$ cat src/rtl/map_table_recovery_controller.sv
`default_nettype none
// ============================================================================
// Module      : map_table_recovery_controller
// Description : Branch-mispredict recovery sequencer for the physical
//               register map table and free list. It restores a checkpoint,
//               then walks squashed ROB entries youngest-first. It returns
//               speculated physical registers and, when the restore missed,
//               reverts map entries one by one. It forwards commit-time
//               checkpoint invalidations while idle.
// Revision    : 1.0 - initial release
// ============================================================================
module map_table_recovery_controller #(
  parameter int ROB_INDEX_W = 4,
  parameter int ARCH_TAG_W  = 5,
  parameter int PHYS_TAG_W  = 6,
  parameter int COL_W       = 2
) (
  input  logic                   CLK,
  input  logic                   RST,

  input  logic                   mispredict_valid,
  output logic                   mispredict_ready,
  input  logic [ROB_INDEX_W-1:0] mispredict_ROB_index,
  input  logic [COL_W-1:0]       mispredict_checkpoint_column,
  input  logic [ROB_INDEX_W-1:0] ROB_tail_index,

  input  logic                   commit_checkpoint_valid,
  output logic                   commit_checkpoint_ready,
  input  logic [ROB_INDEX_W-1:0] commit_checkpoint_ROB_index,
  input  logic [COL_W-1:0]       commit_checkpoint_column,

  output logic [ROB_INDEX_W-1:0] ROB_read_index,
  input  logic                   ROB_read_dest_valid,
  input  logic [ARCH_TAG_W-1:0]  ROB_read_dest_arch_reg_tag,
  input  logic [PHYS_TAG_W-1:0]  ROB_read_safe_phys_reg_tag,
  input  logic [PHYS_TAG_W-1:0]  ROB_read_speculated_phys_reg_tag,

  output logic                   revert_valid,
  output logic [ARCH_TAG_W-1:0]  revert_dest_arch_reg_tag,
  output logic [PHYS_TAG_W-1:0]  revert_safe_dest_phys_reg_tag,
  output logic [PHYS_TAG_W-1:0]  revert_speculated_dest_phys_reg_tag,

  output logic                   restore_checkpoint_valid,
  output logic                   restore_checkpoint_speculate_failed,
  output logic [ROB_INDEX_W-1:0] restore_checkpoint_ROB_index,
  output logic [COL_W-1:0]       restore_checkpoint_safe_column,
  input  logic                   restore_checkpoint_success,

  output logic                   free_list_return_valid,
  output logic [PHYS_TAG_W-1:0]  free_list_return_tag,

  output logic                   ROB_tail_rollback_valid,
  output logic [ROB_INDEX_W-1:0] ROB_tail_rollback_index,

  output logic                   dispatch_stall,
  output logic                   recovery_done
);

  localparam logic [1:0] S_IDLE    = 2'd0;
  localparam logic [1:0] S_RESTORE = 2'd1;
  localparam logic [1:0] S_WALK    = 2'd2;
  localparam logic [1:0] S_DONE    = 2'd3;

  logic [1:0]             r_state;
  logic [1:0]             w_next_state;
  logic [ROB_INDEX_W-1:0] r_br_idx;
  logic [COL_W-1:0]       r_col;
  logic [ROB_INDEX_W-1:0] r_walk_ptr;
  logic [ROB_INDEX_W-1:0] r_stop_idx;
  logic                   r_revert_mode;

  // State register; reset abandons any recovery in flight.
  always_ff @(posedge CLK or posedge RST) begin
    if (RST) begin
      r_state <= S_IDLE;
    end else begin
      r_state <= w_next_state;
    end
  end

  // Next-state: the walk ends on the entry just above the branch, or is
  // skipped entirely when the branch is the youngest ROB entry.
  always_comb begin
    w_next_state = r_state;
    case (r_state)
      S_IDLE:    if (mispredict_valid) w_next_state = S_RESTORE;
      S_RESTORE: w_next_state = (r_walk_ptr == r_br_idx) ? S_DONE : S_WALK;
      S_WALK:    if (r_walk_ptr == r_stop_idx) w_next_state = S_DONE;
      S_DONE:    w_next_state = S_IDLE;
      default:   w_next_state = S_IDLE;
    endcase
  end

  // Recovery context: latched on accept, walk pointer steps down mod 2^W.
  always_ff @(posedge CLK or posedge RST) begin
    if (RST) begin
      r_br_idx      <= '0;
      r_col         <= '0;
      r_walk_ptr    <= '0;
      r_stop_idx    <= '0;
      r_revert_mode <= 1'b0;
    end else begin
      case (r_state)
        S_IDLE: begin
          if (mispredict_valid) begin
            r_br_idx   <= mispredict_ROB_index;
            r_col      <= mispredict_checkpoint_column;
            r_stop_idx <= mispredict_ROB_index + 1'b1;
            r_walk_ptr <= ROB_tail_index - 1'b1;
          end
        end
        S_RESTORE: r_revert_mode <= ~restore_checkpoint_success;
        S_WALK:    r_walk_ptr    <= r_walk_ptr - 1'b1;
        default:   ;
      endcase
    end
  end

  // Outputs; data fields stay zero unless their valid is asserted.
  always_comb begin
    mispredict_ready                    = 1'b0;
    commit_checkpoint_ready             = 1'b0;
    ROB_read_index                      = '0;
    revert_valid                        = 1'b0;
    revert_dest_arch_reg_tag            = '0;
    revert_safe_dest_phys_reg_tag       = '0;
    revert_speculated_dest_phys_reg_tag = '0;
    restore_checkpoint_valid            = 1'b0;
    restore_checkpoint_speculate_failed = 1'b0;
    restore_checkpoint_ROB_index        = '0;
    restore_checkpoint_safe_column      = '0;
    free_list_return_valid              = 1'b0;
    free_list_return_tag                = '0;
    ROB_tail_rollback_valid             = 1'b0;
    ROB_tail_rollback_index             = '0;
    dispatch_stall                      = 1'b0;
    recovery_done                       = 1'b0;
    case (r_state)
      S_IDLE: begin
        mispredict_ready        = 1'b1;
        dispatch_stall          = mispredict_valid;
        // A pending mispredict blocks commit forwarding this cycle.
        commit_checkpoint_ready = ~mispredict_valid;
        if (commit_checkpoint_valid && !mispredict_valid) begin
          restore_checkpoint_valid       = 1'b1;
          restore_checkpoint_ROB_index   = commit_checkpoint_ROB_index;
          restore_checkpoint_safe_column = commit_checkpoint_column;
        end
      end
      S_RESTORE: begin
        dispatch_stall                      = 1'b1;
        restore_checkpoint_valid            = 1'b1;
        restore_checkpoint_speculate_failed = 1'b1;
        restore_checkpoint_ROB_index        = r_br_idx;
        restore_checkpoint_safe_column      = r_col;
      end
      S_WALK: begin
        dispatch_stall = 1'b1;
        ROB_read_index = r_walk_ptr;
        if (ROB_read_dest_valid) begin
          free_list_return_valid = 1'b1;
          free_list_return_tag   = ROB_read_speculated_phys_reg_tag;
          if (r_revert_mode) begin
            revert_valid                        = 1'b1;
            revert_dest_arch_reg_tag            = ROB_read_dest_arch_reg_tag;
            revert_safe_dest_phys_reg_tag       = ROB_read_safe_phys_reg_tag;
            revert_speculated_dest_phys_reg_tag = ROB_read_speculated_phys_reg_tag;
          end
        end
      end
      S_DONE: begin
        dispatch_stall          = 1'b1;
        ROB_tail_rollback_valid = 1'b1;
        ROB_tail_rollback_index = r_stop_idx;
        recovery_done           = 1'b1;
      end
      default: ;
    endcase
  end

endmodule
`default_nettype wire

$ cat config.mk
export PLATFORM = asap7
export DESIGN_NAME = map_table_recovery_controller
export DESIGN_NICKNAME = d
export VERILOG_FILES = /design/src/rtl/map_table_recovery_controller.sv
export SDC_FILE = /design/constraint.sdc
export NUM_CORES = 1
export LEC_CHECK = 0
export BUFFER_PORTS_ARGS = -buffer_cell BUFx3_ASAP7_75t_R
export CORE_MARGIN = 1.2
export CORE_UTILIZATION = 35
export CORNER = BC
export DETAILED_ROUTE_END_ITERATION = 12
export PLACE_DENSITY = 0.7
export SETUP_SLACK_MARGIN = 20.0
export SLEW_MARGIN = 20
export SYNTH_ARGS = -nofsm -noshare
export SYNTH_HDL_FRONTEND = slang
export SYNTH_SLANG_ARGS = --single-unit
$ cat constraint.sdc
# times in ps, capacitances in fF
create_clock -name CLK -period 440 [get_ports CLK]
set_input_delay 66 -clock CLK [delete_from_list [all_inputs] [get_ports CLK]]
set_output_delay 66 -clock CLK [all_outputs]
set_load 10 [all_outputs]
==> results of run 1 <==
==> power by group <==
part	internal, mW	switching, mW
combinational	0.201	0.282
clock	0.0246	0.0198
sequential	0.104	0.0458
==> cell usage in the layout, fill, tap and decap left out, types with 8 or more instances in the layout <==
master	n
TIEHIx1	17
AND3x1	24
DFFASRHQNx1	17
INVx1	15
AO32x1	8
AND2x2	12
XOR2x2	11
BUFx3	84
AO21x1	8
OA21x2	10
==> registers in the layout (all words and copies together), names as in the netlist <==
signal	count
r_revert_mode	1
r_walk_ptr	4
r_br_idx	4
r_stop_idx	4
r_col	2
r_state	2
==> logic make-up after synthesis <==
logic type / synth area share
AOI/OAI and AO/OA: 0.236
other: 0.00213
DFF: 0.314
buffers and inverters: 0.0852
xor gates and xnor gates: 0.0944
and+or+nand+nor: 0.268
==> layer usage <==
metal / share of wire / track usage / vias to the layer above
M6: 0 / 0 / 0
M3: 0.42 / 0.112 / 133
M1: - / - / 721
M4: 0.15 / 0.0359 / 29
M5: 0.045 / 0.0193 / 0
M7: 0 / 0 / -
M2: 0.38 / 0.145 / 951
==> layout make-up <==
| cell class | count | area, um2 |
|---|---|---|
| Fill cell | 332 | 25.9 |
| Tap cell | 54 | 1.57 |
| Multi-Input combinational cell | 114 | 12.3 |
| Inverter | 17 | 0.787 |
| Sequential cell | 17 | 6.44 |
| Timing Repair Buffer | 84 | 7.35 |
| Tie cell | 17 | 0.744 |
| Clock buffer | 4 | 0.452 |
==> worst max-delay path: cells and delay by family (launching register included) <==
family,cells,cell delay [ps]
DFF,1,85
buffers and inverters,2,49
and+or+nand+nor,2,95
==> per-stage QoR <==
| step | util | hold slack (ps) |
|---|---|---|
| floorplan | - | 43.2 |
| global placement | 0.526 | 45.5 |
| detailed placement | 0.526 | 45.5 |
| CTS | 0.534 | 43.5 |
| global route | 0.534 | 42.7 |
| finish | 0.534 | 43.6 |
==> final timing paths <==
path,from,to,slack (ps),cells after the start
worst max-delay path,r_state[1],revert_valid,108,4
worst min-delay path,mispredict_checkpoint_column[1],r_col[1],44,2
worst max register to register,r_state[0],r_walk_ptr[3],193,5
worst min register to register,r_stop_idx[0],r_stop_idx[0],46,1
max in group asynchronous,RST,r_walk_ptr[2],369,2
min in group asynchronous,RST,r_revert_mode,51,2
==> out/qor.yml, run 1 <==
drt_wl_total_um: 534
grt_usage: 0.0635
yosys.cell_count.top_type: "AND3x1"
row_count: 27
area_growth_syn_to_layout_pct: 44.4
synth_common_cells: "24 x AND3x1, 17 x DFFASRHQNx1, 15 x INVx1, 12 x AND2x2, 11 x XOR2x2"
finalSetupViolations: 0
min_period_ps: 332
clockBufferDepth: 2
critPathKind: "flop to primary output"
dr.pass1.iters: 2
cts_tree: "done"
gp_congestion: 0.512
drt-wirelength-per-cell_um: 1.74
ys_warn_count: 1
seq_area_frac_synth: 0.314
async_flop_share: 1.00
die-width_um: 10.1
final_antenna_net_count: 0
worstSkewPairLatency_ps: 33
placed_area_um2: 29.2
rsz0062_at_grt: "no"
status: "completed"
fin_crit_sh: 0.755
drive_gt1_frac: 0.534
core_area_um2: 55.5
setup_tns_ps: 0
synth-seq-cells: 17
critPathCaptureType: "primary output"
route.detailed.drc: 0
max_stage_delay_ps: 85
peakVddDrop_mv: 3.86
numClockSinks: 17
postCtsSetupBuffers: 0
finalPower_mw: 0.678
grt_max_degree: 26
cts_max_level: 1
worstPathRequired_ps: 374
dp_hpwl_um: 444
synth_top_area_frac: 0.314
synthCells: 161
cts_buffers: 3
path_cells: "INVx3 > AND3x1 > AND2x2 > BUFx3"
drt-vias-per-instance: 5.97
max_freq_ghz: 3.01
dr_total_vias: 1834
setup_slack_ps: 108
drt_iter0_drc: 25
die_h_um: 10.1
antenna_cells: 0
syn-mean-instance-area_um2: 0.128
initial_core_util: 0.370
clk_pin_slew_ps: 23
ios: 85
syn_area_um2: 20.5
hold_class: "input pin to flop"
cts_resized: 0
route.m3.wl_um: 225
root_buffer: "BUFx2"
p_leak_nw: 17.9
hold_violations: 0
yosys-top-cells-area: "DFFASRHQNx1 31%, AND3x1 10%, XOR2x2 8.6%"
design_area_um2: 29.7
grt_pass1_vias: 1726
skew_ps: 2.30
slew_violations: 0
final_cells: 307
wl_m4_um: 82
grt_overflow: 0
critPathSlowestCell: "DFFASRHQNx1"
dp_slack_ps: 148
ys_dominant_reg_cell: "DFFASRHQNx1"
max_cap_viol_count: 0
power_density_mw_per_mm2: 22800
worstMarginPinSlew_ps: 116
start_kind: "flop"
wl_m2_um: 202
worstPathArrival_ps: 266
crit_fanout: 25
synth_top_cell_by_area: "DFFASRHQNx1"
place_inst: 303
die-area_um2: 101
cts.hold.buffers_added: 0
grt_pass1_wl_um: 832
numPortBuffers: 84
layout.nets: 293
synth_cell_types: 36
slew_headroom: 0.639
Power figures use the tool's default switching activity.
==> inputs of run 2 (changes only) <==
Clock period 440 ps to 330 ps, I/O delays scaled along.
==> run 2 against run 1 <==
Wire length is 0.94% higher; largest power group unchanged; critical path depth fell by 1; die area stayed put; critical endpoint is now free_list_return_tag[5]; highest routed layer unchanged; combinational power is 36% higher; clock power grew 32%; power is 34% higher; setup slack worse by 60 ps; worst hold slack got worse by 16 ps; clock skew rose by 1.2 ps; via count up 0.44%; sequential power grew 26%.
==> out/qor.yml, run 2 (synthesis gave the netlist of run 1 again) <==
finalCoreUtilization: 0.536  # was 0.534
slew_headroom: 0.637  # was 0.639
ios: 85  # unchanged
hold_class: "input pin to flop"  # unchanged
finalSetupViolations: 0  # unchanged
postCtsSetupBuffers: 0  # unchanged
final_common_cell: "BUFx3"  # unchanged
drt_wl_total_um: 539  # was 534 um
worstPathRequired_ps: 281  # was 374 ps
die-area_um2: 101  # unchanged
start_kind: "flop"  # unchanged
grt_max_degree: 26  # unchanged
hold_violations: 0  # unchanged
core_area_um2: 55.5  # unchanged
worstPathArrival_ps: 233  # was 266 ps
p_clk_frac: 0.065  # about the same
cts_buffers: 3  # unchanged
fin_crit_sh: 0.855
drt_iter0_drc: 39  # was 25
grt_pass1_vias: 1783  # was 1726
mostFrequentLayoutCells: "85 x BUFx3, 24 x AND3x1, 17 x DFFASRHQNx1, 17 x TIEHIx1, 15 x INVx1"  # was 84 x BUFx3, 24 x AND3x1, 17 x DFFASRHQNx1, 17 x TIEHIx1, 15 x INVx1
worstMarginPinSlew_ps: 116  # about the same
p_seq_frac: 0.209  # was 0.222
grt_usage: 0.0655  # was 0.0635
cellInternalPower_mw: 0.442  # was 0.330 mW
dr_total_vias: 1842  # was 1834
clk_pin_slew_ps: 22  # was 23 ps
area_growth_syn_to_layout_pct: 44.8  # was 44.4%
die_h_um: 10.1  # unchanged
p_switching_mw: 0.464  # was 0.348 mW
max_stage_delay_ps: 74  # was 85 ps
dr.pass1.iters: 3  # was 2
min_period_ps: 282
rsz0062_at_grt: "no"  # unchanged
setup_tns_ps: 0  # unchanged
p_leak_nw: 17.9  # about the same
numPortBuffers: 84  # unchanged
initial_core_util: 0.370  # unchanged
row_count: 27  # unchanged
comb_power_share: 0.727  # was 0.713
skew_ps: 3.51  # was 2.30 ps
cts_tree: "done"  # unchanged
root_buffer: "BUFx2"  # unchanged
path_cells: "AND3x1 > AND2x2 > BUFx3"  # was INVx3 > AND3x1 > AND2x2 > BUFx3
drive_gt1_frac: 0.535  # was 0.534
slew_violations: 0  # unchanged
max_cap_viol_count: 0  # unchanged
numClockSinks: 17  # unchanged
status: "completed"  # unchanged
final_antenna_net_count: 0  # unchanged
gp_congestion: 0.515  # was 0.512
clockBufferDepth: 2  # unchanged
grt_pass1_wl_um: 857  # was 832 um
layout.nets: 294  # was 293
swShare: 0.512  # was 0.513
route.detailed.drc: 0  # unchanged
cts_max_level: 1  # unchanged
grt_overflow: 0  # unchanged
die-width_um: 10.1  # unchanged
reg_top3: "r_br_idx (4), r_stop_idx (4), r_walk_ptr (4)"  # unchanged
cts.hold.buffers_added: 0  # unchanged
critPathKind: "flop to primary output"  # unchanged
cts_resized: 0  # unchanged
critPathCaptureType: "primary output"  # unchanged
fillers: 302  # was 332
dp_hpwl_um: 445  # was 444 um
crit_fanout: 25  # unchanged
drt-vias-per-instance: 5.98  # was 5.97
worstSkewPairLatency_ps: 34  # was 33 ps
max_freq_ghz: 3.54
antenna_cells: 0  # unchanged
peakVddDrop_mv: 4.98  # was 3.86 mV
critPathSlowestCell: "DFFASRHQNx1"  # unchanged
drt-wirelength-per-cell_um: 1.75  # was 1.74 um
power_density_mw_per_mm2: 30400  # was 22800 mW/mm2
## run 2: cell count changes in the layout (fill, tap and decap cells not counted), sizes merged
| cell | before | now |
|---|---|---|
| BUF | 88 | 89 |
## run 2: power groups by stage
stage	clock network, mW	logic, mW	registers, mW
finish	0.0585	0.658	0.189
global route	0.0616	0.681	0.193
CTS	0.0587	0.660	0.190
detailed placement	0	0.659	0.192
global placement	0	0.657	0.192
floorplan	0	0.562	0.174
## run 2: per-stage QoR
step	cell area (um2)	hold WS (ps)	std cells	power [mW]	setup slack, ps
global route	29.7	25.8	308	0.935	37.6
detailed placement	29.3	45.7	304	0.851	87.3
CTS	29.7	27.2	308	0.908	48.4
floorplan	21.2	43.2	177	0.736	90.3
global placement	29.3	45.0	304	0.849	88.5
finish	29.7	27.3	308	0.905	47.7
## run 2: critical path: cells and delay by family (launching register included)
| kind | cells | cell delay (ps) |
|---|---|---|
| buffers and inverters | 1 | 21 |
| DFF | 1 | 74 |
| and+or+nand+nor | 2 | 101 |
## run 2: layout make-up
| type | instances | area [um2] | area share |
|---|---|---|---|
| Multi-Input combinational cell | 114 | 12.3 | 0.414 |
| Timing Repair Buffer | 85 | 7.44 | 0.250 |
| Sequential cell | 17 | 6.44 | 0.217 |
| Tap cell | 54 | 1.57 | 0.0529 |
| Inverter | 17 | 0.787 | 0.0265 |
| Tie cell | 17 | 0.744 | 0.0250 |
| Clock buffer | 4 | 0.452 | 0.0152 |
## run 2: layer usage
layer | routed length (um) | track usage | up-vias
M1 | - | - | 724
M2 | 204 | 0.148 | 941
M3 | 234 | 0.121 | 145
M4 | 77 | 0.0298 | 32
M5 | 23 | 0.0218 | 0
M6 | 0 | 0 | 0
M7 | 0 | 0 | -
## run 2: path summary, 6_finish.rpt
check	to	slack (ps)	cells after the start	start
max	free_list_return_tag[5]	48	3	r_state[0]
min	r_col[1]	27	2	mispredict_checkpoint_column[1]
max reg2reg	r_walk_ptr[3]	88	5	r_state[0]
min reg2reg	r_stop_idx[0]	46	1	r_stop_idx[0]
max in group asynchronous	r_br_idx[2]	274	2	RST
min in group asynchronous	r_stop_idx[1]	36	2	RST
